Note: the PDK is modified. The flow below ran on ASAP7 with modified .lib files, in which the cells' delays, pin capacitances and power were randomly rescaled. The results are therefore not those of the original ASAP7. The other PDK files (.lef, .gds, wire RC) are unchanged.

[config.mk]
export PLATFORM = asap7
export DESIGN_NAME = stopwatch_ctrl_flat
export DESIGN_NICKNAME = d
export VERILOG_FILES = /design/src/rtl/stopwatch_pkg.sv /design/src/rtl/stopwatch_ctrl_if.sv /design/src/rtl/stopwatch_ctrl_tick_gen.sv /design/src/rtl/stopwatch_ctrl.sv /design/src/flat_wrapper.sv
export SDC_FILE = /design/constraint.sdc
export NUM_CORES = 1
export LEC_CHECK = 0
export BUFFER_PORTS_ARGS = -buffer_cell BUFx2_ASAP7_75t_R
export CORE_MARGIN = 1.2
export CORE_UTILIZATION = 35
export CORNER = WC
export DETAILED_ROUTE_END_ITERATION = 10
export PLACE_DENSITY = 0.62
export SKIP_LAST_GASP = 1
export SLEW_MARGIN = 10
export SYNTH_ARGS = -nofsm -noshare
export SYNTH_HDL_FRONTEND = slang
export SYNTH_SLANG_ARGS = --single-unit
export WC_NLDM_LIB_FILES = /design/modified/asap7sc7p5t_AO_RVT_SS_nldm_211120.lib /design/modified/asap7sc7p5t_INVBUF_RVT_SS_nldm_220122.lib /design/modified/asap7sc7p5t_OA_RVT_SS_nldm_211120.lib /design/modified/asap7sc7p5t_SIMPLE_RVT_SS_nldm_211120.lib /design/modified/asap7sc7p5t_SEQ_RVT_SS_nldm_220123.lib
[constraint.sdc]
# times in ps, capacitances in fF
create_clock -name clk -period 820 [get_ports clk]
set_clock_uncertainty 15 [all_clocks]
set_input_delay 123 -clock clk [delete_from_list [all_inputs] [get_ports clk]]
set_output_delay 123 -clock clk [all_outputs]
set_load 2 [all_outputs]
[src/rtl/stopwatch_pkg.sv]
// Shared definitions for the stopwatch: controller states and the MM:SS field limit.
package stopwatch_pkg;

  typedef enum logic [1:0] {
    ST_PAUSED = 2'd0,
    ST_RUN    = 2'd1,
    ST_ADJUST = 2'd2
  } state_e;

  localparam logic [5:0] MAX_FIELD = 6'd59;

  // Wrapping +1 on a 0..59 field; never produces a value above MAX_FIELD.
  function automatic logic [5:0] inc_field(input logic [5:0] v);
    return (v == MAX_FIELD) ? 6'd0 : v + 6'd1;
  endfunction

endpackage

[src/rtl/stopwatch_ctrl_if.sv]
// Control/status bundle between the button/switch front end and the stopwatch controller.
interface stopwatch_ctrl_if;
  logic       pause_pulse;
  logic       clear_pulse;
  logic       adjust;
  logic       select;
  logic [5:0] minutes;
  logic [5:0] seconds;
  logic       running;
  logic       blink;

  // Front end / stimulus side: drives buttons and switches, observes the display inputs.
  modport master (
    output pause_pulse, clear_pulse, adjust, select,
    input  minutes, seconds, running, blink
  );

  // Controller side.
  modport slave (
    input  pause_pulse, clear_pulse, adjust, select,
    output minutes, seconds, running, blink
  );
endinterface

[src/rtl/stopwatch_ctrl_tick_gen.sv]
// Clock-enable prescaler: counts 0..DIV-1 while enabled, pulses tick on the terminal count.
module tick_gen #(
  parameter int DIV = 2
) (
  input  logic clk,
  input  logic rst_n,
  input  logic en,
  input  logic clr,
  output logic tick
);
  localparam int W = (DIV > 1) ? $clog2(DIV) : 1;
  localparam logic [W-1:0] LAST = W'(DIV - 1);

  logic [W-1:0] cnt_q, cnt_d;

  assign tick = en && (cnt_q == LAST);

  // Next count: clear wins, otherwise advance and wrap while enabled, else hold phase.
  always_comb begin
    cnt_d = cnt_q;
    if (clr) begin
      cnt_d = '0;
    end else if (en) begin
      cnt_d = (cnt_q == LAST) ? '0 : cnt_q + 1'b1;
    end
  end

  // Counter register.
  always_ff @(posedge clk or negedge rst_n) begin
    if (!rst_n) begin
      cnt_q <= '0;
    end else begin
      cnt_q <= cnt_d;
    end
  end
endmodule

[src/rtl/stopwatch_ctrl.sv]
// Stopwatch timekeeping controller: RUN/PAUSED/ADJUST sequencing, MM:SS registers, blink.
module stopwatch_ctrl #(
  parameter int CLK_HZ   = 100_000_000,
  parameter int TICK_HZ  = 1,
  parameter int ADJ_HZ   = 2,
  parameter int BLINK_HZ = 5
) (
  input  logic             clk,
  input  logic             rst_n,
  stopwatch_ctrl_if.slave  bus
);
  import stopwatch_pkg::*;

  state_e     state_q, state_d;
  logic [5:0] min_q, min_d;
  logic [5:0] sec_q, sec_d;
  logic       running_q, running_d;
  logic       blink_q, blink_d;
  logic       adj_entry;
  logic       run_tick, adj_tick, blink_tick;

  // Run prescaler keeps its phase across pause; restarts on clear or when adjusting begins.
  tick_gen #(.DIV(CLK_HZ / TICK_HZ)) u_run_tick (
    .clk  (clk),
    .rst_n(rst_n),
    .en   (state_q == ST_RUN),
    .clr  (bus.clear_pulse || adj_entry),
    .tick (run_tick)
  );

  // Adjust prescaler restarts on entry so the first step lands one full period later.
  tick_gen #(.DIV(CLK_HZ / ADJ_HZ)) u_adj_tick (
    .clk  (clk),
    .rst_n(rst_n),
    .en   (state_q == ST_ADJUST),
    .clr  (adj_entry),
    .tick (adj_tick)
  );

  // Blink prescaler is free-running; each tick is one half period of the square wave.
  tick_gen #(.DIV(CLK_HZ / (2 * BLINK_HZ))) u_blink_tick (
    .clk  (clk),
    .rst_n(rst_n),
    .en   (1'b1),
    .clr  (1'b0),
    .tick (blink_tick)
  );

  // Next state: adjust switch overrides the pause button; pause is ignored while adjusting.
  always_comb begin
    state_d = state_q;
    case (state_q)
      ST_PAUSED: begin
        if (bus.adjust)           state_d = ST_ADJUST;
        else if (bus.pause_pulse) state_d = ST_RUN;
      end
      ST_RUN: begin
        if (bus.adjust)           state_d = ST_ADJUST;
        else if (bus.pause_pulse) state_d = ST_PAUSED;
      end
      ST_ADJUST: begin
        if (!bus.adjust)          state_d = ST_PAUSED;
      end
      default:                    state_d = ST_PAUSED;
    endcase
    adj_entry = (state_q != ST_ADJUST) && (state_d == ST_ADJUST);
    running_d = (state_d == ST_RUN);
  end

  // Next MM:SS: clear beats any coincident tick; adjust steps one field with no carry.
  always_comb begin
    min_d   = min_q;
    sec_d   = sec_q;
    blink_d = blink_tick ? ~blink_q : blink_q;
    if (bus.clear_pulse) begin
      min_d = 6'd0;
      sec_d = 6'd0;
    end else if (state_q == ST_RUN && run_tick) begin
      sec_d = inc_field(sec_q);
      if (sec_q == MAX_FIELD) min_d = inc_field(min_q);
    end else if (state_q == ST_ADJUST && adj_tick) begin
      if (bus.select) sec_d = inc_field(sec_q);
      else            min_d = inc_field(min_q);
    end
  end

  // State, time and display registers.
  always_ff @(posedge clk or negedge rst_n) begin
    if (!rst_n) begin
      state_q   <= ST_PAUSED;
      min_q     <= 6'd0;
      sec_q     <= 6'd0;
      running_q <= 1'b0;
      blink_q   <= 1'b1;
    end else begin
      state_q   <= state_d;
      min_q     <= min_d;
      sec_q     <= sec_d;
      running_q <= running_d;
      blink_q   <= blink_d;
    end
  end

  assign bus.minutes = min_q;
  assign bus.seconds = sec_q;
  assign bus.running = running_q;
  assign bus.blink   = blink_q;
endmodule

[src/flat_wrapper.sv]
// flat-port wrapper written by rule: the top's interface ports become plain ports
module stopwatch_ctrl_flat import stopwatch_pkg::*;
#(
  parameter int CLK_HZ   = 100_000_000,
  parameter int TICK_HZ  = 1,
  parameter int ADJ_HZ   = 2,
  parameter int BLINK_HZ = 5
)
  (clk, rst_n, bus_pause_pulse, bus_clear_pulse, bus_adjust, bus_select, bus_minutes, bus_seconds, bus_running, bus_blink);
  stopwatch_ctrl_if bus_i ();
  input  logic clk;
  input  logic rst_n;
  input wire logic [$bits(bus_i.pause_pulse)-1:0] bus_pause_pulse;
  input wire logic [$bits(bus_i.clear_pulse)-1:0] bus_clear_pulse;
  input wire logic [$bits(bus_i.adjust)-1:0] bus_adjust;
  input wire logic [$bits(bus_i.select)-1:0] bus_select;
  output wire logic [$bits(bus_i.minutes)-1:0] bus_minutes;
  output wire logic [$bits(bus_i.seconds)-1:0] bus_seconds;
  output wire logic [$bits(bus_i.running)-1:0] bus_running;
  output wire logic [$bits(bus_i.blink)-1:0] bus_blink;
  assign bus_i.pause_pulse = bus_pause_pulse;
  assign bus_i.clear_pulse = bus_clear_pulse;
  assign bus_i.adjust = bus_adjust;
  assign bus_i.select = bus_select;
  assign bus_minutes = bus_i.minutes;
  assign bus_seconds = bus_i.seconds;
  assign bus_running = bus_i.running;
  assign bus_blink = bus_i.blink;
  stopwatch_ctrl #(.CLK_HZ(CLK_HZ), .TICK_HZ(TICK_HZ), .ADJ_HZ(ADJ_HZ), .BLINK_HZ(BLINK_HZ)) u_core (.clk(clk), .rst_n(rst_n), .bus(bus_i));
endmodule
[asap7_excerpts/config.mk]
# Some lines of asap7/config.mk
# The design's config.mk overrides what is set with ?=.
export DONT_USE_CELLS          = *x1p*_ASAP7* *xp*_ASAP7*
export DONT_USE_CELLS          += SDF* ICG*
export IO_PLACER_H             ?= M4
export IO_PLACER_V             ?= M5
export PLACE_DENSITY ?= 0.60
export MIN_ROUTING_LAYER       ?= M2
export MIN_CLK_ROUTING_LAYER   ?= M4
export MAX_ROUTING_LAYER       ?= M7
[asap7_excerpts/tech.lef]
# Some lines of asap7/lef/asap7_tech_1x_201209.lef
LAYER M1
  TYPE ROUTING ;
  DIRECTION VERTICAL ;
  PITCH 0.036 ;
  WIDTH 0.018 ;
END M1
LAYER M2
  TYPE ROUTING ;
  DIRECTION HORIZONTAL ;
  WIDTH 0.018 ;
  PITCH 0.045 0.036 ;
END M2
LAYER M3
  TYPE ROUTING ;
  DIRECTION VERTICAL ;
  PITCH 0.036 ;
  WIDTH 0.018 ;
END M3
LAYER M4
  TYPE ROUTING ;
  DIRECTION HORIZONTAL ;
  PITCH 0.048 ;
  WIDTH 0.024 ;
END M4
LAYER M5
  TYPE ROUTING ;
  DIRECTION VERTICAL ;
  PITCH 0.048 ;
  WIDTH 0.024 ;
END M5
LAYER M6
  TYPE ROUTING ;
  DIRECTION HORIZONTAL ;
  PITCH 0.064 ;
  WIDTH 0.032 ;
END M6
LAYER M7
  TYPE ROUTING ;
  DIRECTION VERTICAL ;
  PITCH 0.064 ;
  WIDTH 0.032 ;
  TYPE ROUTING ;
  DIRECTION VERTICAL ;
END M7
# Some lines of asap7/lef/asap7sc7p5t_28_R_1x_220121a.lef
SITE asap7sc7p5t
  CLASS CORE ;
  SIZE 0.054 BY 0.270 ;
END asap7sc7p5t
[asap7_excerpts/setRC.tcl]
# Some lines of asap7/setRC.tcl
# kohm/um and fF/um, for estimates until the routed wires are extracted.
set_layer_rc -layer M2 -resistance 4.62311E-02 -capacitance 1.84542E-01
set_layer_rc -layer M3 -resistance 3.63251E-02 -capacitance 1.53955E-01
set_layer_rc -layer M4 -resistance 2.03083E-02 -capacitance 1.89434E-01
set_layer_rc -layer M5 -resistance 1.93005E-02 -capacitance 1.71593E-01
set_layer_rc -layer M6 -resistance 1.18619E-02 -capacitance 1.76146E-01
set_layer_rc -layer M7 -resistance 1.25311E-02 -capacitance 1.47030E-01
set_wire_rc -signal -resistance 3.23151E-02 -capacitance 1.73323E-01
set_wire_rc -clock -resistance 5.13971E-02 -capacitance 1.44549E-01
[asap7_excerpts/modified/cells.lib]
/* modified .lib: these are not the original PDK's values */
/* An excerpt, not the whole library; the values are the modified ones that the flow read. It holds,
   for a selection of cell families, the type with the most instances after synthesis of the first
   run. It also covers part of the worst setup path after layout of the first run. Delay tables are
   given for some arcs of that path, cut to the rows and columns near its slews and loads. Of an
   arc's conditions, only those that set its delay on the path are kept. Further tables are
   examples, with their first few index points only. All files have the units and conditions of the
   first. Everything else is left out. */
/* /design/modified/asap7sc7p5t_AO_RVT_SS_nldm_211120.lib (modified) */
library (asap7sc7p5t_AO_RVT_SS_nldm_211120) {
  delay_model : table_lookup;
  capacitive_load_unit (1,ff);
  leakage_power_unit : "1pW";
  time_unit : "1ps";
  voltage_unit : "1V";
  nom_voltage : 0.63;
  lu_table_template (delay_template_7x7_x1) {
    variable_1 : input_net_transition;
    variable_2 : total_output_net_capacitance;
  }
  cell (AO21x1_ASAP7_75t_R) {
    area : 0.08748;
    leakage_power () {
      value : 3749.59;
    }
    pin (Y) {
      direction : output;
      function : "(A1 * A2) + (B)";
      max_capacitance : 46.08;
    }
    pin (A1) {
      direction : input;
      capacitance : 0.380734;
      rise_capacitance : 0.380734;
      fall_capacitance : 0.375224;
    }
    pin (A2) {
      direction : input;
      capacitance : 0.390906;
      rise_capacitance : 0.39073;
      fall_capacitance : 0.390906;
    }
    pin (B) {
      direction : input;
      capacitance : 0.391564;
      rise_capacitance : 0.388752;
      fall_capacitance : 0.391564;
    }
  }
  cell (AO32x1_ASAP7_75t_R) {
    area : 0.11664;
    pin (Y) {
      direction : output;
      function : "(A1 * A2 * A3) + (B1 * B2)";
      max_capacitance : 46.08;
      timing () {
        related_pin : "A2";
        timing_sense : positive_unate;
        timing_type : combinational;
        when : "(A1 * A3 * B1 * !B2)";
        cell_rise (delay_template_7x7_x1) {
          index_1 ("80, 160, 320");
          index_2 ("0.72, 1.44");
          values ( \
            "84.0376, 94.3085", \
            "103.159, 113.907", \
            "128.563, 140.246" \
          );
        }
      }
    }
    pin (A1) {
      direction : input;
      capacitance : 0.345564;
      rise_capacitance : 0.343438;
      fall_capacitance : 0.345564;
    }
    pin (A2) {
      direction : input;
      capacitance : 0.283312;
      rise_capacitance : 0.283312;
      fall_capacitance : 0.281327;
    }
    pin (A3) {
      direction : input;
      capacitance : 0.319054;
      rise_capacitance : 0.319054;
      fall_capacitance : 0.316227;
    }
    pin (B1) {
      direction : input;
      capacitance : 0.30739;
      rise_capacitance : 0.30739;
      fall_capacitance : 0.307216;
    }
    pin (B2) {
      direction : input;
      capacitance : 0.27609;
      rise_capacitance : 0.27609;
      fall_capacitance : 0.272989;
    }
  }
}
/* /design/modified/asap7sc7p5t_INVBUF_RVT_SS_nldm_220122.lib (modified) */
library (asap7sc7p5t_INVBUF_RVT_SS_nldm_211120) {
  lu_table_template (delay_template_7x7_x1) {
    variable_1 : input_net_transition;
    variable_2 : total_output_net_capacitance;
  }
  cell (BUFx2_ASAP7_75t_R) {
    area : 0.0729;
    leakage_power () {
      value : 3206.03;
    }
    pin (Y) {
      direction : output;
      function : "A";
      max_capacitance : 92.16;
      timing () {
        related_pin : "A";
        timing_sense : positive_unate;
        timing_type : combinational;
        cell_rise (delay_template_7x7_x1) {
          index_1 ("5, 10, 20");
          index_2 ("1.44, 2.88, 5.76");
          values ( \
            "40.0276, 48.7159, 64.5593", \
            "43.1389, 51.866, 67.5464", \
            "49.0311, 57.6795, 73.5374" \
          );
        }
      }
    }
    pin (A) {
      direction : input;
      capacitance : 0.460915;
      rise_capacitance : 0.460915;
      fall_capacitance : 0.460801;
    }
  }
  cell (INVx1_ASAP7_75t_R) {
    area : 0.04374;
    leakage_power () {
      value : 1202.17;
    }
    pin (Y) {
      direction : output;
      function : "!A";
      max_capacitance : 46.08;
      timing () {
        related_pin : "A";
        timing_sense : negative_unate;
        timing_type : combinational;
        cell_rise (delay_template_7x7_x1) {
          index_1 ("5, 10");
          index_2 ("0.72, 1.44, 2.88");
          values ( \
            "12.2213, 17.9867, 29.3708", \
            "14.3978, 20.2029, 31.6001" \
          );
        }
      }
    }
    pin (A) {
      direction : input;
      capacitance : 0.4688;
      rise_capacitance : 0.4688;
      fall_capacitance : 0.468271;
    }
  }
}
/* /design/modified/asap7sc7p5t_OA_RVT_SS_nldm_211120.lib (modified) */
library (asap7sc7p5t_OA_RVT_SS_nldm_211120) {
  lu_table_template (delay_template_7x7_x1) {
    variable_1 : input_net_transition;
    variable_2 : total_output_net_capacitance;
  }
  cell (OA211x2_ASAP7_75t_R) {
    area : 0.11664;
    pin (Y) {
      direction : output;
      function : "(A1 * B * C) + (A2 * B * C)";
      max_capacitance : 92.16;
      timing () {
        related_pin : "A2";
        timing_sense : positive_unate;
        timing_type : combinational;
        cell_fall (delay_template_7x7_x1) {
          index_1 ("40, 80");
          index_2 ("2.88, 5.76");
          values ( \
            "119.048, 137", \
            "141.766, 159.767" \
          );
        }
      }
    }
    pin (A1) {
      direction : input;
      capacitance : 0.452518;
      rise_capacitance : 0.450054;
      fall_capacitance : 0.452518;
    }
    pin (A2) {
      direction : input;
      capacitance : 0.481403;
      rise_capacitance : 0.481403;
      fall_capacitance : 0.480953;
    }
    pin (B) {
      direction : input;
      capacitance : 0.364942;
      rise_capacitance : 0.364942;
      fall_capacitance : 0.359935;
    }
    pin (C) {
      direction : input;
      capacitance : 0.375156;
      rise_capacitance : 0.375156;
      fall_capacitance : 0.368269;
    }
  }
  cell (OAI21x1_ASAP7_75t_R) {
    area : 0.11664;
    leakage_power () {
      value : 2443.79;
    }
    pin (Y) {
      direction : output;
      function : "(!A1 * !A2) + (!B)";
      max_capacitance : 46.08;
    }
    pin (A1) {
      direction : input;
      capacitance : 1.02824;
      rise_capacitance : 1.02824;
      fall_capacitance : 1.01848;
    }
    pin (A2) {
      direction : input;
      capacitance : 0.874367;
      rise_capacitance : 0.874367;
      fall_capacitance : 0.872499;
    }
    pin (B) {
      direction : input;
      capacitance : 1.16756;
      rise_capacitance : 1.16664;
      fall_capacitance : 1.16756;
    }
  }
}
/* /design/modified/asap7sc7p5t_SIMPLE_RVT_SS_nldm_211120.lib (modified) */
library (asap7sc7p5t_SIMPLE_RVT_SS_nldm_211120) {
  lu_table_template (delay_template_7x7_x1) {
    variable_1 : input_net_transition;
    variable_2 : total_output_net_capacitance;
  }
  power_lut_template (power_template_7x7_x1) {
    variable_1 : input_transition_time;
    variable_2 : total_output_net_capacitance;
  }
  cell (AND2x2_ASAP7_75t_R) {
    area : 0.08748;
    leakage_power () {
      value : 2868.24;
    }
    pin (Y) {
      direction : output;
      function : "(A * B)";
      max_capacitance : 92.16;
      timing () {
        related_pin : "A";
        timing_sense : positive_unate;
        timing_type : combinational;
        cell_rise (delay_template_7x7_x1) {
          index_1 ("5, 10, 20");
          index_2 ("1.44, 2.88, 5.76");
          values ( \
            "38.8143, 46.597, 60.3047", \
            "40.7702, 48.5491, 62.2664", \
            "44.3635, 52.1181, 65.8311" \
          );
        }
      }
    }
    pin (A) {
      direction : input;
      capacitance : 0.317722;
      rise_capacitance : 0.317722;
      fall_capacitance : 0.310379;
    }
    pin (B) {
      direction : input;
      capacitance : 0.348175;
      rise_capacitance : 0.34782;
      fall_capacitance : 0.348175;
    }
  }
  cell (NAND2x1_ASAP7_75t_R) {
    area : 0.08748;
    leakage_power () {
      value : 1213.68;
    }
    pin (Y) {
      direction : output;
      function : "(!A) + (!B)";
      max_capacitance : 46.08;
      timing () {
        related_pin : "A";
        timing_sense : negative_unate;
        timing_type : combinational;
        cell_rise (delay_template_7x7_x1) {
          index_1 ("5, 10, 20");
          index_2 ("0.72, 1.44");
          values ( \
            "16.7568, 22.0701", \
            "18.5974, 23.9564", \
            "22.5576, 27.8841" \
          );
        }
      }
    }
    pin (A) {
      direction : input;
      capacitance : 0.619682;
      rise_capacitance : 0.619682;
      fall_capacitance : 0.597921;
    }
    pin (B) {
      direction : input;
      capacitance : 0.619377;
      rise_capacitance : 0.619316;
      fall_capacitance : 0.619377;
    }
  }
  cell (NOR2x1_ASAP7_75t_R) {
    area : 0.08748;
    leakage_power () {
      value : 1961.17;
    }
    pin (Y) {
      direction : output;
      function : "(!A * !B)";
      max_capacitance : 46.08;
      timing () {
        related_pin : "A";
        timing_sense : negative_unate;
        timing_type : combinational;
        cell_rise (delay_template_7x7_x1) {
          index_1 ("40, 80");
          index_2 ("1.44, 2.88, 5.76");
          values ( \
            "33.7693, 45.5828, 67.8411", \
            "41.1137, 55.2487, 79.884" \
          );
        }
      }
    }
    pin (A) {
      direction : input;
      capacitance : 0.855587;
      rise_capacitance : 0.830914;
      fall_capacitance : 0.855587;
    }
    pin (B) {
      direction : input;
      capacitance : 0.869645;
      rise_capacitance : 0.869645;
      fall_capacitance : 0.868077;
    }
  }
  cell (OR3x1_ASAP7_75t_R) {
    area : 0.08748;
    leakage_power () {
      value : 1574.28;
    }
    pin (Y) {
      direction : output;
      function : "(A) + (B) + (C)";
      max_capacitance : 46.08;
      internal_power () {
        related_pin : "C";
        rise_power (power_template_7x7_x1) {
          index_1 ("5, 10, 20");
          index_2 ("0.72, 1.44, 2.88");
          values ( \
            "0.0582735, 0.0603637, 0.0620123", \
            "0.0571088, 0.0591996, 0.0609591", \
            "0.0542523, 0.0560122, 0.0578673" \
          );
        }
      }
    }
    pin (A) {
      direction : input;
      capacitance : 0.46131;
      rise_capacitance : 0.46131;
      fall_capacitance : 0.460689;
    }
    pin (B) {
      direction : input;
      capacitance : 0.429159;
      rise_capacitance : 0.42362;
      fall_capacitance : 0.429159;
    }
    pin (C) {
      direction : input;
      capacitance : 0.429596;
      rise_capacitance : 0.422092;
      fall_capacitance : 0.429596;
    }
  }
  cell (OR4x1_ASAP7_75t_R) {
    area : 0.10206;
    pin (Y) {
      direction : output;
      function : "(A) + (B) + (C) + (D)";
      max_capacitance : 46.08;
      timing () {
        related_pin : "C";
        timing_sense : positive_unate;
        timing_type : combinational;
        cell_fall (delay_template_7x7_x1) {
          index_1 ("20, 40, 80");
          index_2 ("1.44, 2.88, 5.76, 11.52");
          values ( \
            "72.1584, 83.3678, 101.928, 134.785", \
            "75.9904, 87.213, 105.756, 138.587", \
            "83.2167, 94.5034, 113.186, 146.084" \
          );
        }
      }
    }
    pin (A) {
      direction : input;
      capacitance : 0.46535;
      rise_capacitance : 0.46535;
      fall_capacitance : 0.462983;
    }
    pin (B) {
      direction : input;
      capacitance : 0.428299;
      rise_capacitance : 0.422924;
      fall_capacitance : 0.428299;
    }
    pin (C) {
      direction : input;
      capacitance : 0.424917;
      rise_capacitance : 0.418275;
      fall_capacitance : 0.424917;
    }
    pin (D) {
      direction : input;
      capacitance : 0.440955;
      rise_capacitance : 0.432844;
      fall_capacitance : 0.440955;
    }
  }
  cell (TIEHIx1_ASAP7_75t_R) {
    area : 0.04374;
    leakage_power () {
      value : 1.73792;
    }
    pin (H) {
      direction : output;
      function : "1";
    }
  }
  cell (XOR2x2_ASAP7_75t_R) {
    area : 0.16038;
    leakage_power () {
      value : 6912.21;
    }
    pin (Y) {
      direction : output;
      function : "(A * !B) + (!A * B)";
      max_capacitance : 92.16;
      timing () {
        related_pin : "A";
        timing_sense : positive_unate;
        timing_type : combinational;
        when : "!B";
        cell_rise (delay_template_7x7_x1) {
          index_1 ("5, 10");
          index_2 ("1.44, 2.88");
          values ( \
            "52.4825, 62.1831", \
            "54.7967, 64.4765" \
          );
        }
      }
      internal_power () {
        related_pin : "B";
        when : "!A";
        rise_power (power_template_7x7_x1) {
          index_1 ("5, 10, 20");
          index_2 ("1.44, 2.88");
          values ( \
            "0.144014, 0.148419", \
            "0.14313, 0.147357", \
            "0.141935, 0.145994" \
          );
        }
      }
    }
    pin (A) {
      direction : input;
      capacitance : 0.576133;
      rise_capacitance : 0.532785;
      fall_capacitance : 0.576133;
    }
    pin (B) {
      direction : input;
      capacitance : 0.612786;
      rise_capacitance : 0.612786;
      fall_capacitance : 0.607343;
    }
  }
}
/* /design/modified/asap7sc7p5t_SEQ_RVT_SS_nldm_220123.lib (modified) */
library (asap7sc7p5t_SEQ_RVT_SS_nldm_220123) {
  lu_table_template (delay_template_7x7) {
    variable_1 : input_net_transition;
    variable_2 : total_output_net_capacitance;
  }
  power_lut_template (passive_power_template_7x1) {
    variable_1 : input_transition_time;
  }
  cell (DFFASRHQNx1_ASAP7_75t_R) {
    area : 0.37908;
    leakage_power () {
      value : 8168.96;
    }
    pin (QN) {
      direction : output;
      function : "IQN";
      max_capacitance : 46.08;
      timing () {
        related_pin : "CLK";
        timing_sense : non_unate;
        timing_type : rising_edge;
        cell_fall (delay_template_7x7) {
          index_1 ("40, 80, 160");
          index_2 ("1.44, 2.88");
          values ( \
            "149.116, 169.867", \
            "165.252, 186.004", \
            "188.122, 208.868" \
          );
        }
      }
    }
    pin (CLK) {
      direction : input;
      capacitance : 0.286428;
      rise_capacitance : 0.286428;
      fall_capacitance : 0.286041;
      internal_power () {
        when : "(!D * !RESETN * !SETN * !QN)";
        rise_power (passive_power_template_7x1) {
          index_1 ("5, 10, 20");
          values ( \
            "0.188919, 0.187519, 0.185303" \
          );
        }
      }
    }
    pin (D) {
      direction : input;
      capacitance : 0.348355;
      rise_capacitance : 0.348355;
      fall_capacitance : 0.344317;
    }
    pin (RESETN) {
      direction : input;
      capacitance : 0.464657;
      rise_capacitance : 0.464657;
      fall_capacitance : 0.462704;
    }
    pin (SETN) {
      direction : input;
      capacitance : 0.677431;
      rise_capacitance : 0.677431;
      fall_capacitance : 0.677094;
    }
    ff (IQN,IQNN) {
      clear : "!SETN";
      clocked_on : "CLK";
      next_state : "!D";
      preset : "!RESETN";
    }
  }
}
# results with the modified .lib
**After elaboration in Yosys (flattened, before gate mapping)**

Index checks and enable logic that the tools add are counted.

- Register bits after elaboration: 93
- Input port bits: 6
- Output and inout bits: 14
- Word-level logic and storage cells: 63

- Add/subtract/negate cells: 5
- Eq/ne operators: 12
- Muxes and demuxes: 24
- Bitwise operators: 1
- Reduce and logical (&&, ||, !) cells: 13

Operators by type and width:

| cell | count |
|---|---|
| 2-to-1 mux 27 bit | 3 |
| 2-to-1 mux 26 bit | 3 |
| 2-to-1 mux 6 bit | 11 |
| adder 27 x 1 -> 27 bit, second input constant | 1 |
| == test 27 bit, second input constant | 1 |
| adder 26 x 1 -> 26 bit, second input constant | 1 |
| == test 26 bit, second input constant | 1 |
| adder 24 x 1 -> 24 bit, second input constant | 1 |
| == test 24 bit, second input constant | 1 |
| 2-to-1 mux 24 bit | 1 |
| adder 6 x 1 -> 6 bit, second input constant | 2 |
| == test 6 bit, second input constant | 2 |
| 2-to-1 mux 2 bit | 5 |
| one-hot mux 2 bit (3 select lines) | 1 |
| nonzero test 3 bit | 2 |
| logical AND 1 bit | 5 |
| == test 2 x 1 -> 1 bit, second input constant | 2 |
| == test 2 bit, second input constant | 2 |
| nonzero test 2 bit | 2 |
| inequality test 3 x 2 -> 1 bit, second input constant | 1 |
| inequality test 3 bit, second input constant | 1 |
| AND reduction 3 bit | 1 |
| zero test 2 bit | 1 |
| inequality test 2 bit, second input constant | 1 |
| other kinds (3) | 3 |

**Longest topological paths before layout**

Gate-level depths: netlist of the first run.

- Depth in word-level cells: 7
- Gate-level depth with buffers: 9
- Gate-level depth less buffers: 6

**Hierarchy**

From an unflattened synthesis of the first run, not the netlist that was laid out.

- Cells, all modules: 550
- Area, all modules: 79.388 um^2

By module, submodules not included:

| module | instances | cells an instance | area an instance (um^2) | seq. area each (um^2) |
|---|---|---|---|---|
| tick_gen at u_core.u_run_tick | 1 | 153 | 22.482 | 10.235 |
| tick_gen at u_core.u_adj_tick | 1 | 146 | 21.753 | 9.856 |
| tick_gen at u_core.u_blink_tick | 1 | 143 | 20.995 | 9.098 |
| stopwatch_ctrl | 1 | 108 | 14.157 | 5.686 |

**Least setup slack after synthesis of the first run**

OpenSTA, ideal clock, no wires.

- Kind: register to register
- Start: reg u_core.u_run_tick.cnt_q[1]
- End: reg u_core.min_q[2] (netlist: u_core.bus.minutes[2])
- Setup time: 51.1 ps
- Arrival time: 728.0 ps
- Data required time: 753.9 ps
- Slack: 25.9 ps
- Cell stages (with the launch flop): 9
- Buffers on the path: 2
- Clock period less this slack: 794.1 ps
- Cells stage by stage: DFFASRHQNx1 OR4x1 BUFx6f OR4x1 OR4x1 OA211x2 NOR2x1 AO32x1 BUFx2

- Cells in the longest elaborated chain, start to end: 5

Ends and longest elaborated chain:

| item | line | source |
|---|---|---|
| start: declaration | stopwatch_ctrl_tick_gen.sv:14 | `logic [W-1:0] cnt_q, cnt_d;` |
| start signal: assignment | stopwatch_ctrl_tick_gen.sv:33 | `cnt_q <= cnt_d;` |
| == test 27 bit (*) | stopwatch_ctrl_tick_gen.sv:16 | `assign tick = en && (cnt_q == LAST);` |
| logical AND 1 bit (*) | stopwatch_ctrl_tick_gen.sv:16 |  |
| logical AND 1 bit (*) | stopwatch_ctrl.sv:78 | `end else if (state_q == ST_RUN && run_tick) begin` |
| inequality test 3 bit (no line), or another cell as far along | -- |  |
| AND reduction 3 bit (no line) / 2-to-1 mux 6 bit (equally long branches) | -- |  |
| end signal: assignment | stopwatch_ctrl.sv:97 | `min_q <= min_d;` |
| end: declaration | stopwatch_ctrl.sv:15 | `logic [5:0] min_q, min_d;` |

Mark *: on every way between the ends. The rest lies on a longest branch, timed or not.
A chain may end at the register's enable or synchronous reset.

**Final worst setup path of the first run**

- Start: reg u_core.u_adj_tick.cnt_q[22]
- End: reg u_core.min_q[2] (netlist: u_core.bus.minutes[2])

- Cells in the longest elaborated chain, start to end: 5

Ends and longest elaborated chain:

| item | line | source |
|---|---|---|
| start: declaration | stopwatch_ctrl_tick_gen.sv:14 |  |
| start signal: assignment | stopwatch_ctrl_tick_gen.sv:33 |  |
| == test 26 bit | stopwatch_ctrl_tick_gen.sv:16 |  |
| logical AND 1 bit | stopwatch_ctrl_tick_gen.sv:16 |  |
| logical AND 1 bit | stopwatch_ctrl.sv:81 | `end else if (state_q == ST_ADJUST && adj_tick) begin` |
| nonzero test 3 bit (no line) | -- |  |
| AND reduction 3 bit (no line) | -- |  |

Every way passes these cells.

**Cells and area after synthesis of the first run, for the excerpt's cell types**

Instances and area:

| cell type | count | area of all instances (um^2) |
|---|---|---|
| DFFASRHQNx1 | 92 | 34.875 |
| INVx1 | 58 | 2.537 |
| OR3x1 | 57 | 4.986 |
| BUFx2 | 52 | 3.791 |
| AND2x2 | 34 | 2.974 |
| OAI21x1 | 26 | 3.033 |
| XOR2x2 | 25 | 4.010 |
| OR4x1 | 25 | 2.552 |
| AO21x1 | 20 | 1.750 |
| NAND2x1 | 18 | 1.575 |
| NOR2x1 | 18 | 1.575 |
| AO32x1 | 11 | 1.283 |
| OA211x2 | 5 | 0.583 |
| TIEHIx1 | 1 | 0.044 |
| types not in the excerpt (14) | 124 | 13.180 |
| total | 566 | 78.747 |

**Worst setup path after layout of the first run, arc by arc**

With extracted wires. A load is pins plus wire; the timer also models wire resistance, so a delay can differ from the table's value at that load.

- Kind: register to register
- Launch clock arrival: 161.1 ps

Arc by arc:

| cell type | pins | edge in and out | wire delay to the input (ps) | slew at the input (ps) | fanout | load (fF) | cell delay (ps) | arrival at the output (ps) |
|---|---|---|---|---|---|---|---|---|
| DFFASRHQNx1 | CLK to QN | rise to fall | 0.0 | 53.0 | 4 | 2.06 | 163.3 | 324.4 |
| OR4x1 | C to Y | fall to fall | 0.1 | 76.3 | 3 | 1.74 | 84.8 | 409.3 |
| OR5x1 | E to Y | fall to fall | 0.2 | 37.9 | 2 | 1.08 | 88.7 | 498.1 |
| OR4x1 | C to Y | fall to fall | 0.1 | 33.4 | 6 | 3.88 | 92.2 | 590.5 |
| OA211x2 | A2 to Y | fall to fall | 0.2 | 62.0 | 7 | 4.63 | 142.0 | 732.7 |
| NOR2x1 | A to Y | fall to rise | 0.9 | 77.6 | 6 | 3.67 | 61.3 | 794.9 |
| AO32x1 | A2 to Y | rise to rise | 0.2 | 93.8 | 1 | 0.68 | 86.7 | 881.8 |

- Arrival time: 881.9 ps
- Data required time: 920.0 ps
- Slack: 38.1 ps

# results with the modified .lib
==> results.md, run 1 <==
* Final Hold Violating Endpoints at 0
* Initial DRC Count at 116
* Drt total wl at 1460 um
* Placed Cells at 750
* Synth Flop Type: DFFASRHQNx1
* Final #Nets at 661
* Max-slew headroom at 34.0%
* Tmin final at 782 ps
* Critical path required time at 920 ps
* Die Wd at 17.4 um
* Synth top area cells: DFFASRHQNx1, OR3x1, XOR2x2
* Status: complete, no violations
* Max rail drop VDD at 647 uV
* CP Buf/Inv Count at 0
* Max H-tree Level at 3
* Cell repeated most along the worst path: OR4x1
* Synth top area share at 44.3%
* Area Overhead vs Synth at 10.2%
* Top-Level Pins at 20
* Skew-Pair Late Insertion Delay at 164 ps
* Core area at 217 sq um
* Slew of the pin with the lowest slew margin at 211 ps
* Slowest-stage cell, CP: DFFASRHQNx1
* Crit-path max FO at 7
* Delay-heaviest family, CP: simple AND/OR/NAND/NOR gates
* Overflow after GRT at 0
* Number of placement rows at 54
* Power density cells at 1440 nW/um^2
* Global Route Usage Sum at 5.96%
* Gpl congestion at 0.566
* Final antenna diode count at 0
* Die area at 303 sq um
* Max Cap Viol at 0
* Die height at 17.4 um
* Final hold slack at 8.10 ps
* Post-detail-place hpwl at 1080 um
* Largest stage delay, worst path at 163 ps
* Vias/cell at 6.87
* Longest Clk Path Bufs at 2
* CP endpoint kind: flop
* Total iterations of the first detailed-routing run at 4
* Largest net degree at the start of global routing at 46
* Register area share after synthesis at 44.3%
* Clock slew at reported path FFs at 54 ps
* Number of register bits inferred by synthesis at 92
* Pins Over Slew Limit at 0
* Synth area leader: DFFASRHQNx1
* Synthesis Warnings at 1
* Syn Area/Cell at 0.139 sq um
* CP cell instances: OR4x1 -> OR5x1 -> OR4x1 -> OA211x2 -> NOR2x1 -> AO32x1
* Via count at 5274
* Power Total at 0.124 mW
* Critical Path AT at 882 ps
* Hold WC Path Type: in -> async
* Share of layout cells above drive strength 1 at 25.5%
* First-pass GRT wire length at 2370 um
* Startpoint Class: flop
* Setup_tns at 0 ps
* Port Buffers at 19
* Routed Antenna Nets at 0
* Final non-filler cell total at 768
* RSZ-0062 raised after global routing: false
* Vias in the first global route at 4856
* Cell area after synthesis at 78.7 sq um
* Worst Path Class, Setup: reg -> reg
* Postcts setup bufs at 0
* CTS Sinks at 92
* Root Buffer: BUFx4
* Synth unique cells at 28
* Peak Freq at 1280 MHz
* Initial Util at 36.2%
* Final period utilization at 95.4%
* Mapped Cells at 566
* Finished Cell Area at 86.8 sq um
* CTS tree: done
* CTS Buf Count at 9
* DRC viols at 0
* Average routed wire per standard cell at 1.89 um
* Ys async rst share at 100%
* # setup viols final at 0
* DP Area at 85.0 sq um
* Lkg Pwr at 1500 nW
==> stage by stage <==
step,utilization (%),setup slack [ps]
detailed placement,39.1,52.0
global placement,39.1,66.4
finish,39.9,38.1
global route,39.9,12.1
CTS,39.9,41.7
floorplan,-,25.9
==> worst paths after layout <==
check / startpoint / to / slack [ps] / cells past startpoint
min in group clk: bus_adjust / u_core.bus.running / 38 / 4
max reg2reg: u_core.u_adj_tick.cnt_q[22] / u_core.bus.minutes[2] / 38 / 6
min reg2reg: u_core.u_blink_tick.cnt_q[0] / u_core.u_blink_tick.cnt_q[0] / 118 / 0
max: u_core.u_adj_tick.cnt_q[22] / u_core.bus.minutes[2] / 38 / 6
min: rst_n / u_core.u_run_tick.cnt_q[6] / 8 / 2
max in group asynchronous: rst_n / u_core.bus.minutes[3] / 552 / 3
==> per-layer routing <==
metal | global-route usage [%] | vias to the layer above | wire length [um] | part of all wire [%]
M3 | 12.2 | 240 | 754 | 52
M7 | 0 | - | 0 | 0
M1 | - | 2017 | - | -
M2 | 13.8 | 2994 | 569 | 39
M4 | 1.60 | 23 | 105 | 7.2
M6 | 0 | 0 | 0 | 0
M5 | 1.39 | 0 | 24 | 1.6
==> worst register-to-register path: stages, from the launching register on <==
cell and delay, ps:
DFFASRHQNx1 163, OR4x1 85, OR5x1 89, OR4x1 92
OA211x2 142, NOR2x1 62, AO32x1 87
==> timing repair <==
action,4_1_cts,5_1_grt
hold buffers,2,0
gates resized for setup,0,0
endpoints found under the hold margin,43,0
endpoints found under the setup margin,0,0
==> cells in the mapped netlist (2+ instances only) <==
library cell and instances:
OR3x1 57, BUFx2 52, NAND2x1 18, AO32x1 11, AOI21x1 5, AND4x1 6
AO21x1 20, OAI21x1 26, OR5x1 21, NOR3x1 2, AND5x1 7, OA211x2 5
AND3x1 33, XOR2x2 25, NOR2x1 18, BUFx3 4, INVx1 58, OR4x1 25
DFFASRHQNx1 92, XNOR2x2 10, OA21x2 12, AND2x2 34, OR2x2 20
==> flip-flops by register name, summed over array words and instances (netlist names) <==
register,flops
u_core.u_run_tick.cnt_q,27
u_core.u_blink_tick.cnt_q,24
u_core.bus.running,1
u_core.u_adj_tick.cnt_q,26
u_core.bus.minutes,6
u_core.bus.blink,1
u_core.bus.seconds,6
u_core.state_q,1
==> placed cells by master, fill, tap and decap left out, types with 11 or more instances in the layout <==
cell type    instances
NAND2x1             18
INVx1               58
OA21x2              12
OAI21x1             26
XOR2x2              25
AO21x1              20
DFFASRHQNx1         92
TIEHIx1             92
NOR2x1              18
BUFx3               25
OR2x2               20
OR3x1               57
AO32x1              11
AND3x1              33
BUFx2               22
AND2x2              34
OR5x1               21
OR4x1               25
==> power breakdown <==
| group | switching, mW | leakage (nW) | internal [mW] |
|---|---|---|---|
| logic | 0.0116 | 1100 | 0.00682 |
| clock network | 0.0261 | 44.1 | 0.0185 |
| registers | 0.00354 | 352 | 0.0565 |
| total | 0.0412 | 1500 | 0.0818 |
==> logic make-up (layout without fill, tap and decap cells) <==
group	after synthesis	count (layout)	share of synthesized area, %
AND/OR/NAND/NOR	242	242	28.8
buffers and inverters	116	119	8.74
flip-flops	92	92	44.3
AO/OA/AOI/OAI	80	80	11.0
XOR/XNOR	35	35	7.13
other	1	92	0.0555
==> final cells by class <==
cell class	count	area, sq um
fill	1048	131
clock buffer	14	1.44
timing repair buffer	44	3.57
inverter	59	2.60
tie	92	4.02
tap	108	3.15
clock inverter	2	0.146
sequential	92	34.9
multi-input combinational	357	36.9
Note: power is estimated with default switching activity, not from simulation.
==> run 2: changes to the inputs <==
--- a/config.mk
+++ b/config.mk
@@ -6,11 +6,13 @@
 export NUM_CORES = 1
 export LEC_CHECK = 0
 export BUFFER_PORTS_ARGS = -buffer_cell BUFx2_ASAP7_75t_R
+export CELL_PAD_IN_SITES_DETAIL_PLACEMENT = 0
+export CELL_PAD_IN_SITES_GLOBAL_PLACEMENT = 1
 export CORE_MARGIN = 1.2
 export CORE_UTILIZATION = 35
 export CORNER = WC
 export DETAILED_ROUTE_END_ITERATION = 10
-export PLACE_DENSITY = 0.62
+export PLACE_DENSITY = 0.71
 export SKIP_LAST_GASP = 1
 export SLEW_MARGIN = 10
 export SYNTH_ARGS = -nofsm -noshare
# results with the modified .lib
==> run 2 against run 1 <==
  * Sequential cell count did not move
  * Combinational power rose by 7%
  * Worst setup slack improved by 12 ps
  * Critical endpoint unchanged
==> results.md, run 2 (synthesized netlist as in run 1, its figures left out) <==
* Startpoint Class: flop (unchanged)
* Skew-Pair Late Insertion Delay at 159 ps (was 164 ps)
* Resized cells post-CTS at 0 (unchanged)
* Final non-filler cell total at 769 (was 768)
* Power density cells at 1450 nW/um^2 (was 1440 nW/um^2)
* Drt total wl at 1440 um (was 1460 um)
* # setup viols final at 0 (unchanged)
* Initial DRC Count at 134 (was 116)
* Share of layout cells above drive strength 1 at 25.6% (was 25.5%)
* Final Hold Violating Endpoints at 0 (unchanged)
* Root Buffer: BUFx4 (unchanged)
* Die area at 303 sq um (unchanged)
* Worst Path Class, Setup: reg -> reg (unchanged)
* Number of placement rows at 54 (unchanged)
* Vias/cell at 6.93 (was 6.87)
* CP cell instances: OR4x1 -> OR4x1 -> OR4x1 -> OA211x2 -> NOR2x1 -> AO32x1 (was OR4x1 -> OR5x1 -> OR4x1 -> OA211x2 -> NOR2x1 -> AO32x1)
* Gpl congestion at 0.540 (was 0.566)
* DP Area at 85.1 sq um (was 85.0 sq um)
* RSZ-0062 raised after global routing: false (unchanged)
* Status: complete, no violations (unchanged)
* Max Cap Viol at 0 (unchanged)
* Hold WC Path Type: in -> async (unchanged)
* CP Buf/Inv Count at 0 (unchanged)
* Critical path required time at 925 ps (was 920 ps)
* Cell repeated most along the worst path: OR4x1 (unchanged)
* Number of flip-flops in the largest register at 27 (unchanged)
* Crit path launch: u_core.u_run_tick.cnt_q[1] (was u_core.u_adj_tick.cnt_q[22])
* Top reg by flops: u_core.u_run_tick.cnt_q (unchanged)
* M4 WL at 112 um (was 105 um)
* Overflow after GRT at 0 (unchanged)
* Die Wd at 17.4 um (unchanged)
* Initial Util at 36.2% (unchanged)
* Longest Clk Path Bufs at 2 (unchanged)
* CP endpoint kind: flop (unchanged)
* Largest stage delay, worst path at 172 ps (was 163 ps)
* Finished Cell Area at 86.9 sq um (was 86.8 sq um)
* Total iterations of the first detailed-routing run at 4 (unchanged)
* Slew of the pin with the lowest slew margin at 188 ps (was 211 ps)
* Critical Path AT at 875 ps (was 882 ps)
* Clock slew at reported path FFs at 58 ps (was 54 ps)
* Area occupied by multi-input gates at 36.9 sq um (unchanged)
* Largest regs: u_core.u_run_tick.cnt_q x27, u_core.u_adj_tick.cnt_q x26, u_core.u_blink_tick.cnt_q x24 (unchanged)
* Most frequent cells in the layout: DFFASRHQNx1, TIEHIx1, INVx1 (unchanged)
* Routed Antenna Nets at 0 (unchanged)
* Core area at 217 sq um (unchanged)
* Pins Over Slew Limit at 0 (unchanged)
* Delay-heaviest family, CP: simple AND/OR/NAND/NOR gates (unchanged)
* Hold_buf cts at 2 (unchanged)
* M3 WL at 692 um (was 754 um)
* Postcts setup bufs at 0 (unchanged)
* Setup_tns at 0 ps (unchanged)
* CTS Buf Count at 9 (unchanged)
* Fillers at 1048 (unchanged)
* DRC viols at 0 (unchanged)
* Lkg Pwr at 1510 nW (was 1500 nW)
* Peak Freq at 1300 MHz (was 1280 MHz)
* Final #Nets at 662 (was 661)
* Crit-path max FO at 7 (unchanged)
* Largest net degree at the start of global routing at 39 (was 46)
* Die height at 17.4 um (unchanged)
* First-pass GRT wire length at 2390 um (was 2370 um)
* Slowest-stage cell, CP: DFFASRHQNx1 (unchanged)
* Max-slew headroom at 41.1% (was 34.0%)
* Max H-tree Level at 3 (unchanged)
* Post-detail-place hpwl at 1070 um (was 1080 um)
* Max rail drop VDD at 468 uV (was 647 uV)
* CTS Sinks at 92 (unchanged)
* Final antenna diode count at 0 (unchanged)
* Average routed wire per standard cell at 1.87 um (was 1.89 um)
* Via count at 5333 (was 5274)
* Placed Cells at 751 (was 750)
* Final period utilization at 93.9% (was 95.4%)
* Port Buffers at 19 (unchanged)
* Tmin final at 770 ps (was 782 ps)
* Critical R2R Launch: u_core.u_run_tick.cnt_q[1] (was u_core.u_adj_tick.cnt_q[22])
* Global Route Usage Sum at 5.94% (was 5.96%)
* WL M2 at 608 um (was 569 um)
* CTS tree: done (unchanged)
* Area Overhead vs Synth at 10.4% (was 10.2%)
* Top-Level Pins at 20 (unchanged)
* Final hold slack at 10.7 ps (was 8.10 ps)
* Power Total at 0.126 mW (was 0.124 mW)
* Vias in the first global route at 4951 (was 4856)
* Register area at 34.9 sq um (unchanged)
## run 2: cell types whose count changed in the layout (fill, tap and decap cells not counted), sizes merged
cell / delta
INV: +2
BUF: -1
## run 2: where the power goes
| group | switching [mW] | internal, mW | total, mW | leakage [nW] |
|---|---|---|---|---|
| combinational | 0.0122 | 0.00744 | 0.0208 | 1110 |
| clock | 0.0276 | 0.0184 | 0.0461 | 48.3 |
| sequential | 0.00275 | 0.0565 | 0.0596 | 352 |
## run 2: area by class of cell
| class | count | area share, % |
|---|---|---|
| clock inverter | 4 | 0.419 |
| tap | 108 | 3.62 |
| sequential | 92 | 40.1 |
| timing repair buffer | 45 | 4.21 |
| clock buffer | 12 | 1.53 |
| tie | 92 | 4.63 |
| inverter | 59 | 2.99 |
| multi-input combinational | 357 | 42.5 |
## run 2: routing by layer
layer	track usage (%)	share of wire [%]	up-vias
M7	0	0	-
M6	0	0	0
M5	1.69	1.8	0
M4	1.18	7.8	26
M3	11.3	48	250
M2	14.9	42	3038
M1	-	-	2019
## run 2: metrics by stage
| step | util, % | setup slack, ps |
|---|---|---|
| finish | 40.0 | 49.9 |
| global route | 40.0 | 13.0 |
| CTS | 40.0 | 44.7 |
| detailed placement | 39.2 | 50.1 |
| global placement | 39.2 | 70.6 |
| floorplan | - | 25.9 |
## run 2: path summary, 6_finish.rpt
kind,end,slack [ps],cells past startpoint
max,u_core.bus.minutes[2],50,6
min,u_core.u_adj_tick.cnt_q[6],11,2
max reg2reg,u_core.bus.minutes[2],50,6
min reg2reg,u_core.u_blink_tick.cnt_q[0],114,0
max in group asynchronous,u_core.u_run_tick.cnt_q[8],575,3
min in group clk,u_core.bus.minutes[4],27,3
==> run 3: changes to the inputs <==
--- a/config.mk
+++ b/config.mk
@@ -9,10 +9,10 @@
 export CELL_PAD_IN_SITES_DETAIL_PLACEMENT = 0
 export CELL_PAD_IN_SITES_GLOBAL_PLACEMENT = 1
 export CORE_MARGIN = 1.2
-export CORE_UTILIZATION = 35
+export CORE_UTILIZATION = 40
 export CORNER = WC
 export DETAILED_ROUTE_END_ITERATION = 10
-export PLACE_DENSITY = 0.71
+export PLACE_DENSITY = 0.77
 export SKIP_LAST_GASP = 1
 export SLEW_MARGIN = 10
 export SYNTH_ARGS = -nofsm -noshare
# results with the modified .lib
==> run 3 against run 2 <==
  * Core utilization rose by 5.1 points
  * Cell count down 0.78%
  * Fmax is 0.26% lower
  * Clock power is 2% higher
==> results.md, run 3 (synthesized netlist as in run 1, its figures left out) <==
* Status: complete, no violations (unchanged)
* Vias in the first global route at 4901 (was 4951)
* Final antenna diode count at 0 (unchanged)
* Tmin final at 772 ps (was 770 ps)
* Slew of the pin with the lowest slew margin at 194 ps (was 188 ps)
* CTS tree: done (unchanged)
* Gpl congestion at 0.562 (was 0.540)
* Initial DRC Count at 140 (was 134)
* Post-place setup slack at 55.9 ps (was 50.1 ps)
* Hold WC Path Type: in -> reg (was in -> async)
* Skew-Pair Late Insertion Delay at 163 ps (was 159 ps)
* Total iterations of the first detailed-routing run at 3 (was 4)
* Drt total wl at 1470 um (was 1440 um)
* Internal at 0.0842 mW (was 0.0823 mW)
* DRC viols at 0 (unchanged)
* # setup viols final at 0 (unchanged)
* Fillers at 1002 (was 1048)
* Number of flip-flops in the largest register at 27 (unchanged)
* Port Buffers at 19 (unchanged)
* Power density cells at 1460 nW/um^2 (was 1450 nW/um^2)
* Number of placement rows at 51 (was 54)
* Worst Path Class, Setup: reg -> reg (unchanged)
* Max-slew headroom at 39.3% (was 41.1%)
* DP Area at 84.9 sq um (was 85.1 sq um)
* Crit-path max FO at 7 (unchanged)
* Final worst slack at 47.9 ps (was 49.9 ps)
* Largest net degree at the start of global routing at 58 (was 39)
* Vias/cell at 7.01 (was 6.93)
* Max Cap Viol at 0 (unchanged)
* WL M2 at 586 um (was 608 um)
* Average routed wire per standard cell at 1.93 um (was 1.87 um)
* Final Hold Violating Endpoints at 0 (unchanged)
* First-pass GRT wire length at 2420 um (was 2390 um)
* Post-detail-place hpwl at 1090 um (was 1070 um)
* Pins Over Slew Limit at 0 (unchanged)
* Global Route Usage Sum at 6.87% (was 5.94%)
* Die height at 16.4 um (was 17.4 um)
* M4 WL at 112 um (unchanged)
* Top-Level Pins at 20 (unchanged)
* Max rail drop VDD at 589 uV (was 468 uV)
* Via count at 5352 (was 5333)
* Setup_tns at 0 ps (unchanged)
* Max H-tree Level at 3 (unchanged)
* Longest Clk Path Bufs at 2 (unchanged)
* CP endpoint kind: flop (unchanged)
* Largest regs: u_core.u_run_tick.cnt_q x27, u_core.u_adj_tick.cnt_q x26, u_core.u_blink_tick.cnt_q x24 (unchanged)
* Startpoint Class: flop (unchanged)
* Most frequent cells in the layout: DFFASRHQNx1, TIEHIx1, INVx1 (unchanged)
* Die area at 270 sq um (was 303 sq um)
* Finished Cell Area at 86.9 sq um (about the same)
* Final period utilization at 94.2% (was 93.9%)
* Core area at 193 sq um (was 217 sq um)
* Initial Util at 40.9% (was 36.2%)
* Resized cells post-CTS at 0 (unchanged)
* Peak Freq at 1300 MHz (about the same)
* M3 WL at 756 um (was 692 um)
* RSZ-0062 raised after global routing: false (unchanged)
* Top reg by flops: u_core.u_run_tick.cnt_q (unchanged)
* CTS Buf Count at 9 (unchanged)
* Root Buffer: BUFx4 (unchanged)
* Sequential share of power at 47.4% (was 47.1%)
* Switching share of total power at 32.5% (was 33.7%)
* Critical Path AT at 884 ps (was 875 ps)
* Postcts setup bufs at 0 (unchanged)
* Share of layout cells above drive strength 1 at 25.6% (unchanged)
* Power share of the combinational group at 15.5% (was 16.4%)
* Final #Nets at 663 (was 662)
* Critical path required time at 932 ps (was 925 ps)
* Clock slew at reported path FFs at 54 ps (was 58 ps)
* Clk pwr share at 37.1% (was 36.4%)
* Die Wd at 16.4 um (was 17.4 um)
* Overflow after GRT at 0 (unchanged)
* Routed Antenna Nets at 0 (unchanged)
* CTS Sinks at 92 (unchanged)
* Register area at 34.9 sq um (unchanged)
* Area Overhead vs Synth at 10.3% (was 10.4%)
* Switch Pwr at 0.0412 mW (was 0.0426 mW)
* Lkg Pwr at 1510 nW (about the same)
* Area occupied by multi-input gates at 36.9 sq um (unchanged)
[run 3: stage by stage]
stage,hold slack (ps),utilization [%],power (mW),instances
after floorplan,45.5,-,0.0769,657
after global placement,114,44.1,0.0812,744
after detailed placement,118,44.1,0.0814,744
after CTS,3.20,45.1,0.128,762
after global routing,16.5,45.1,0.133,763
final,23.8,45.1,0.127,763
[run 3: metal layers]
metal / global-route usage (%) / vias to the layer above / part of all wire (%)
M7: 0 / - / 0
M6: 0 / 0 / 0
M5: 1.13 / 0 / 1.1
M4: 2.15 / 28 / 7.6
M3: 14.2 / 263 / 51
M2: 15.9 / 3041 / 40
M1: - / 2020 / -
[run 3: layout make-up]
type                    count  area share, %
repair buffers             46           4.35
clock inverters             1          0.101
inverters                  59           2.99
multi-input cells         357           42.5
well taps                 102           3.42
flip-flops and latches     92           40.1
tie cells                  92           4.63
clock buffers              14           1.85
[run 3: worst max-delay path, stage by stage, from the launching register on]
cell and delay (ps):
DFFASRHQNx1 189, OR5x1 109, OR4x1 98, OR5x1 109
OR5x1 89, XOR2x2 85, AND2x2 41
[run 3: worst paths after layout]
path                                              startpoint                            to  slack (ps)  cells after the start
worst max register to register    u_core.u_adj_tick.cnt_q[3]   u_core.u_adj_tick.cnt_q[23]          48                      6
worst min register to register  u_core.u_blink_tick.cnt_q[0]  u_core.u_blink_tick.cnt_q[0]         117                      0
max in group asynchronous                              rst_n    u_core.u_adj_tick.cnt_q[4]         564                      4
worst max-delay path              u_core.u_adj_tick.cnt_q[3]   u_core.u_adj_tick.cnt_q[23]          48                      6
min in group asynchronous                              rst_n         u_core.bus.seconds[0]          30                      3
worst min-delay path                         bus_clear_pulse         u_core.bus.minutes[4]          24                      3
[run 3: what timing repair did]
item / 4_1_cts / 5_1_grt
endpoints found under the setup margin: 0 / 0
hold buffers: 3 / 1
hold endpoints to repair: 35 / 1
[run 3: power by group through the flow]
stage	logic (mW)	clock network [mW]	registers (mW)
final	0.0197	0.0471	0.0602
after global routing	0.0213	0.0514	0.0605
after CTS	0.0196	0.0483	0.0602
after detailed placement	0.0193	0	0.0621
after global placement	0.0191	0	0.0620
after floorplan	0.0150	0	0.0618
